<file path="src/rtl/dcmi_bus_master.sv">
// rtl/dcmi_bus_master.sv - round-robin byte bus master feeding an STM32 DCMI port
//
// Purpose: arbitrates N_SRC requesters sharing one 8-bit bus, pulls one byte
// per slot of CLK_DIV clocks from the granted source, and replays the bytes on a
// DCMI-style interface (D, PCLK, HSYNC, VSYNC). Packets are separated by
// GAP_SLOTS idle slots.
//
// Optional feature macro: DCMI_MASTER_FREE_PCLK_EN
//   defined   : slot counter and DCMI_PCLK run continuously, packets start on a slot boundary
//   undefined : DCMI_PCLK toggles only while a packet is being sent
//
// Ports:
//   i_clk          clock, all logic on the rising edge
//   i_rst          asynchronous active-high reset
//   i_dreq         per-source request, held until the source's last byte is accepted
//   o_dack         one-hot grant, the granted source drives i_mdata
//   i_mdata        shared data bus
//   o_dclken       one-cycle byte-accept strobe (source advances on dack & dclken)
//   o_dcmi_d       registered byte toward the DCMI port
//   o_dcmi_pclk    DCMI pixel clock
//   o_dcmi_hsync   high while o_dcmi_d holds a valid byte
//   o_dcmi_vsync   high for the duration of a packet
//   o_busy         high whenever the FSM is not idle
module dcmi_bus_master #(
  parameter int N_SRC     = 2,
  parameter int CLK_DIV   = 4,
  parameter int GAP_SLOTS = 4
) (
  input  logic             i_clk,
  input  logic             i_rst,
  input  logic [N_SRC-1:0] i_dreq,
  output logic [N_SRC-1:0] o_dack,
  input  logic [7:0]       i_mdata,
  output logic             o_dclken,
  output logic [7:0]       o_dcmi_d,
  output logic             o_dcmi_pclk,
  output logic             o_dcmi_hsync,
  output logic             o_dcmi_vsync,
  output logic             o_busy
);

  localparam int CW = (CLK_DIV > 2) ? $clog2(CLK_DIV) : 1;
  localparam int SW = (N_SRC > 1) ? $clog2(N_SRC) : 1;
  localparam int GW = (GAP_SLOTS > 1) ? $clog2(GAP_SLOTS) : 1;

  localparam logic [CW-1:0] CNT_LAST = CW'(CLK_DIV - 1);
  localparam logic [CW-1:0] CNT_HALF = CW'(CLK_DIV / 2);
  localparam logic [GW-1:0] GAP_LAST = GW'(GAP_SLOTS - 1);
  localparam logic [SW-1:0] SRC_LAST = SW'(N_SRC - 1);

  localparam logic [1:0] S_IDLE = 2'd0;
  localparam logic [1:0] S_SEND = 2'd1;
  localparam logic [1:0] S_GAP  = 2'd2;

  logic [1:0]       r_state;
  logic [CW-1:0]    r_cnt;
  logic [GW-1:0]    r_gap_cnt;
  logic [SW-1:0]    r_sel;
  logic [SW-1:0]    r_rr_ptr;
  logic [N_SRC-1:0] r_dack;
  logic [7:0]       r_d;
  logic             r_valid;
  logic             r_vsync;
  logic             r_pclk;

  logic             w_slot_end;
  logic [CW-1:0]    w_cnt_inc;
  logic [CW-1:0]    w_cnt_nxt;
  logic [1:0]       w_state_nxt;
  logic             w_sel_req;
  logic             w_any_req;
  logic             w_launch;
  logic             w_pclk_nxt;
  logic [SW-1:0]    w_idx;
  logic [SW-1:0]    w_pick;
  logic [SW-1:0]    w_pick_nxt;

  // Round-robin pick: scan from r_rr_ptr upward; iterating from the far end
  // down lets the nearest requester overwrite the others.
  always_comb begin
    w_any_req = |i_dreq;
    w_idx     = r_rr_ptr;
    w_pick    = r_rr_ptr;
    for (int i = N_SRC - 1; i >= 0; i--) begin
      w_idx = SW'((int'(r_rr_ptr) + i) % N_SRC);
      if (i_dreq[w_idx]) begin
        w_pick = w_idx;
      end
    end
    w_pick_nxt = (w_pick == SRC_LAST) ? '0 : w_pick + 1'b1;
  end

  // Next-state / next-count logic, shared by the registers and the PCLK register
  // so that PCLK is a clean flop output aligned with r_cnt.
  always_comb begin
    w_slot_end  = (r_cnt == CNT_LAST);
    w_cnt_inc   = w_slot_end ? '0 : r_cnt + 1'b1;
    w_sel_req   = i_dreq[r_sel];
    w_state_nxt = r_state;
    w_cnt_nxt   = r_cnt;
    w_launch    = 1'b0;
    case (r_state)
      S_IDLE: begin
`ifdef DCMI_MASTER_FREE_PCLK_EN
        // Start only on a wrap so the PCLK phase never jumps.
        w_cnt_nxt = w_cnt_inc;
        w_launch  = w_any_req && w_slot_end;
`else
        w_cnt_nxt = '0;
        w_launch  = w_any_req;
`endif
        if (w_launch) begin
          w_state_nxt = S_SEND;
          w_cnt_nxt   = '0;
        end
      end
      S_SEND: begin
        w_cnt_nxt = w_cnt_inc;
        if (w_slot_end && !w_sel_req) begin
          w_state_nxt = S_GAP;
        end
      end
      S_GAP: begin
        w_cnt_nxt = w_cnt_inc;
        if (w_slot_end && (r_gap_cnt == GAP_LAST)) begin
          w_state_nxt = S_IDLE;
        end
      end
      default: begin
        w_state_nxt = S_IDLE;
        w_cnt_nxt   = '0;
      end
    endcase
`ifdef DCMI_MASTER_FREE_PCLK_EN
    w_pclk_nxt = (w_cnt_nxt >= CNT_HALF);
`else
    w_pclk_nxt = (w_state_nxt == S_SEND) && (w_cnt_nxt >= CNT_HALF);
`endif
  end

  always_ff @(posedge i_clk or posedge i_rst) begin
    if (i_rst) begin
      r_state   <= S_IDLE;
      r_cnt     <= '0;
      r_gap_cnt <= '0;
      r_sel     <= '0;
      r_rr_ptr  <= '0;
      r_dack    <= '0;
      r_d       <= 8'h00;
      r_valid   <= 1'b0;
      r_vsync   <= 1'b0;
      r_pclk    <= 1'b0;
    end else begin
      r_state <= w_state_nxt;
      r_cnt   <= w_cnt_nxt;
      r_pclk  <= w_pclk_nxt;
      case (r_state)
        S_IDLE: begin
          if (w_launch) begin
            r_sel    <= w_pick;
            r_rr_ptr <= w_pick_nxt;
            r_dack   <= N_SRC'(1) << w_pick;
            r_vsync  <= 1'b1;
            r_valid  <= 1'b0;
          end
        end
        S_SEND: begin
          if (w_slot_end) begin
            if (w_sel_req) begin
              // Byte captured now is shown for the whole next slot.
              r_d     <= i_mdata;
              r_valid <= 1'b1;
            end else begin
              r_valid   <= 1'b0;
              r_dack    <= '0;
              r_vsync   <= 1'b0;
              r_gap_cnt <= '0;
            end
          end
        end
        S_GAP: begin
          if (w_slot_end) begin
            r_gap_cnt <= r_gap_cnt + 1'b1;
          end
        end
        default: begin
          r_dack  <= '0;
          r_valid <= 1'b0;
          r_vsync <= 1'b0;
        end
      endcase
    end
  end

  assign o_dack       = r_dack;
  assign o_dclken     = (r_state == S_SEND) && w_slot_end && w_sel_req;
  assign o_dcmi_d     = r_d;
  assign o_dcmi_pclk  = r_pclk;
  assign o_dcmi_hsync = r_valid;
  assign o_dcmi_vsync = r_vsync;
  assign o_busy       = (r_state != S_IDLE);

endmodule

</file>
<file path="config.mk">
export PLATFORM = ihp-sg13g2
export DESIGN_NAME = dcmi_bus_master
export DESIGN_NICKNAME = d
export VERILOG_FILES = /design/src/rtl/dcmi_bus_master.sv
export SDC_FILE = /design/constraint.sdc
export NUM_CORES = 1
export LEC_CHECK = 0
export BUFFER_PORTS_ARGS = -buffer_cell sg13g2_buf_2
export CAP_MARGIN = 20
export CORE_MARGIN = 20
export CORE_UTILIZATION = 44
export CTS_BUF_LIST = sg13g2_buf_16
export DETAILED_ROUTE_END_ITERATION = 16
export PLACE_DENSITY = 0.72
export SLEW_MARGIN = 20
export SYNTH_ARGS = -nofsm -noshare
export SYNTH_HDL_FRONTEND = slang
export SYNTH_SLANG_ARGS = --single-unit
</file>
<file path="constraint.sdc">
create_clock -name i_clk -period 2 [get_ports i_clk]
set_input_delay 0.2 -clock i_clk [delete_from_list [all_inputs] [get_ports i_clk]]
set_output_delay 0.2 -clock i_clk [all_outputs]
set_load 0.1 [all_outputs]
</file>
==> Flow_metrics.wiki <==
{| class="wikitable"
! Metric !! Value
|-
| Starting Density || roughly half
|-
| Full die area || approximately 0.011 mm2
|-
| Run status || finished clean
|-
| Number of max-fanout violations in the final report || 0
|-
| Chip height || around 100 um
|-
| Max Slew Vio Count || 0
|-
| Post-detailed-placement half-perimeter wirelength || ~2.5 mm
|-
| Clock Latency Late Sink || ~130 ps
|-
| Maximum capacitance violations || 0
|-
| Synth Cell Area || around 0.0017 mm2
|-
| Global-route congestion overflow total || 0
|-
| LEAKAGE || roughly 100 nW
|-
| Max FO, Critical Path || 8
|-
| Via density || a little under 6
|-
| Total routing usage reported by global routing || about 4.5%
|-
| Placeable Area || around 0.0035 mm2
|-
| Count of pins on the block boundary || 27
|-
| Number of antenna-violating nets in the routed design || 0
|-
| Number of tap cells inserted || 0
|-
| Initial antenna violation count || 0
|-
| Count of clock tree sinks || 21
|-
| DR WL/cell || 25.6 um
|-
| Clock root buffer || buf_16
|-
| Power density cells || approximately 1000 mW/mm2
|-
| F_max || 893 MHz
|-
| CP endpoint kind || output pin
|-
| Post-layout utilization of the core || a little over three fifths
|-
| Worst setup path class || register to output pin
|-
| DRT Metal2 WL || about 1.9 mm
|-
| Die boundary width || around 100 um
|-
| Mean Syn Cell Area || roughly 20 um2
|-
| CTS tree || built
|-
| Remaining design rule violation count || 0
|-
| Vias in the first global route || 753
|-
| Synth warnings || 1
|-
| Unique cell type count in the Yosys netlist || 21
|-
| Worst clock skew || 1.30 ps
|-
| Post-CTS clock slew at the launch and capture registers of the worst setup and hold paths || roughly 20 ps
|-
| DR WL Metal3 || 1.33 mm
|-
| Startpoint Class || register
|-
| Placer congestion estimate || 0.503
|-
| Number of search-and-repair iterations in the first detailed-routing pass || 4
|-
| CTS Hold Bufs || 0
|-
| Total number of vias || 731
|-
| Share of layout cells above drive strength 1 || approximately 27%
|-
| Portion of the clock cycle consumed by the worst path in the final layout || a little under three fifths
|-
| Global-route wire length before repair || ~5 mm
|-
| Count of filler cells inserted in the layout || roughly 190
|-
| Number of design-rule violations left by the first detailed-router iteration || 87
|-
| CTS-repair resized insts || 0
|-
| CTS H-tree lvls || 2
|-
| Final Hold Vio Count || 0
|-
| Leading cell types by total area after synthesis || dfrbpq_1 59%, mux2_1 9.4%, nor2_1 5.0%, o21ai_1 3.7%, nand2b_1 2.6%
|-
| Post-route setup TNS || 0 ps
|-
| Max clock buf depth || 2
|-
| Worst hold path type || primary input to register
|-
| Worst IR Drop VDD || 8000 uV
|-
| Tightest Pin Transition || roughly 220 ps
|-
| Syn Inst Count || between 80 and 90
|-
| Library cell occupying the most area in the post-synthesis netlist || dfrbpq_1
|-
| Sequential element share of the synthesized area || roughly three fifths
|-
| Setup repair after global routing missed its margin || no
|-
| Flip-flop and latch count after synthesis || 21
|-
| Total Metal4 wirelength after detailed routing || between 40 and 50 um
|-
| Total setup buffers inserted after CTS || 0
|-
| Setup slack at placement || a little under 1000 ps
|-
| Critical path data required time || around 1800 ps
|-
| Setup violators final || 0
|-
| IO buf count || 26
|-
| Area added between synthesis and finish || 28.5%
|-
| Remaining max-slew budget at the tightest pin || ~91%
|-
| Arrival time of the worst setup path || approximately 900 ps
|-
| Least setup slack across all paths after layout || around 900 ps
|-
| Area share of the largest cell type after synthesis || a little under 60%
|-
| Maximum number of pins on one net before global-route repair || 9
|-
| Final Critical Period || between 1000 and 1500 ps
|-
| Clock buffers created by TritonCTS || 5
|-
| Number of rows in the core area || 15
|-
| Post-layout nets || ~140
|-
| Number of diodes || 0
|-
| DRT Wirelength || around 3.2 mm
|-
| Net count after synthesis || slightly above 100
|}
-- area by class of cell --
cell class              count  area (um2)  share of cell area (%)
clock buffers               5         227                    10.2
repair buffers             32         279                    12.5
clock inverters             3        16.3                   0.733
multi-input cells          60         650                    29.2
flip-flops and latches     21        1030                    46.2
inverters                   5        27.2                    1.22
-- critical path: stages (launching register included) --
cell and delay, ps:
dfrbpq_1 170, buf_1 140, nor2_1 220, inv_1 60, buf_2 200
-- kinds of logic (layout without fill, tap and decap cells) --
| kind of cell | after synthesis | count (layout) | synth area share [%] |
|---|---|---|---|
| simple gates | 33 | 33 | 16.8 |
| flops | 21 | 21 | 59.3 |
| mux | 9 | 9 | 9.41 |
| xor+xnor | 1 | 1 | 0.837 |
| compound gates | 17 | 17 | 10.4 |
| buf+inv | 8 | 45 | 3.24 |
-- stage by stage --
step | hold slack (ps) | cells | power (W) | area, um2
3_3_place_gp | 264 | 118 | 0.00171 | 1980
5_1_grt | 257 | 126 | 0.00229 | 2230
4_1_cts | 253 | 126 | 0.00223 | 2230
6_report | 262 | 126 | 0.00221 | 2230
3_5_place_dp | 273 | 118 | 0.00172 | 1980
2_1_floorplan | 253 | 89 | 0.00154 | 1730
-- sequential cells by signal, summed over array words and instances, names as in the netlist --
name,count
r_state,2
r_sel,1
o_dcmi_pclk,1
o_dcmi_hsync,1
r_cnt,2
o_dcmi_vsync,1
r_gap_cnt,2
r_rr_ptr,1
o_dcmi_d,8
o_dack,2
-- synth_stat cells (all sizes together) --
cell type / number
a21o: 2
a21oi: 4
a221oi: 3
a22oi: 1
and2: 3
and3: 1
buf: 3
dfrbpq: 21
inv: 5
mux2: 9
nand2: 2
nand2b: 5
nand3: 2
nor2: 12
nor2b: 7
o21ai: 7
or4: 1
xnor2: 1
-- path summary, 6_finish.rpt --
check                      startpoint  slack, ps  cells past startpoint     endpoint
max in group asynchronous       i_rst       1290                      3     r_rr_ptr
max                        r_state[0]        880                      4       o_busy
min                        i_mdata[3]        260                      2  o_dcmi_d[3]
min reg2reg                  r_cnt[0]        280                      1     r_cnt[0]
min in group asynchronous       i_rst        430                      2  o_dcmi_d[5]
max reg2reg                     r_sel       1030                      4  o_dcmi_d[4]
-- placed cells by master, fill, tap and decap left out --
master    instances
a21o_1            2
a21oi_1           4
a221oi_1          3
a22oi_1           1
and2_1            2
and2_2            1
and3_1            1
buf_1             6
buf_16            5
buf_2            26
dfrbpq_1         21
inv_1             8
mux2_1            9
nand2_1           2
nand2b_1          5
nand3_1           2
nor2_1           12
nor2b_1           5
nor2b_2           2
o21ai_1           7
or4_1             1
xnor2_1           1
-- layer usage --
| metal | part of all wire [%] | GRT usage [%] |
|---|---|---|
| Metal3 | 41 | 6.57 |
| Metal2 | 57 | 12.2 |
| Metal4 | 1.3 | 0 |
| Metal5 | 0 | 0 |
-- where the power goes --
group | internal, W | switching, W | total (W)
Combinational | 0.000223 | 0.000616 | 0.000839
Sequential | 0.000811 | 0.0000596 | 0.000870
Clock | 0.000368 | 0.000135 | 0.000503
Note: power is estimated with default switching activity, not from simulation.
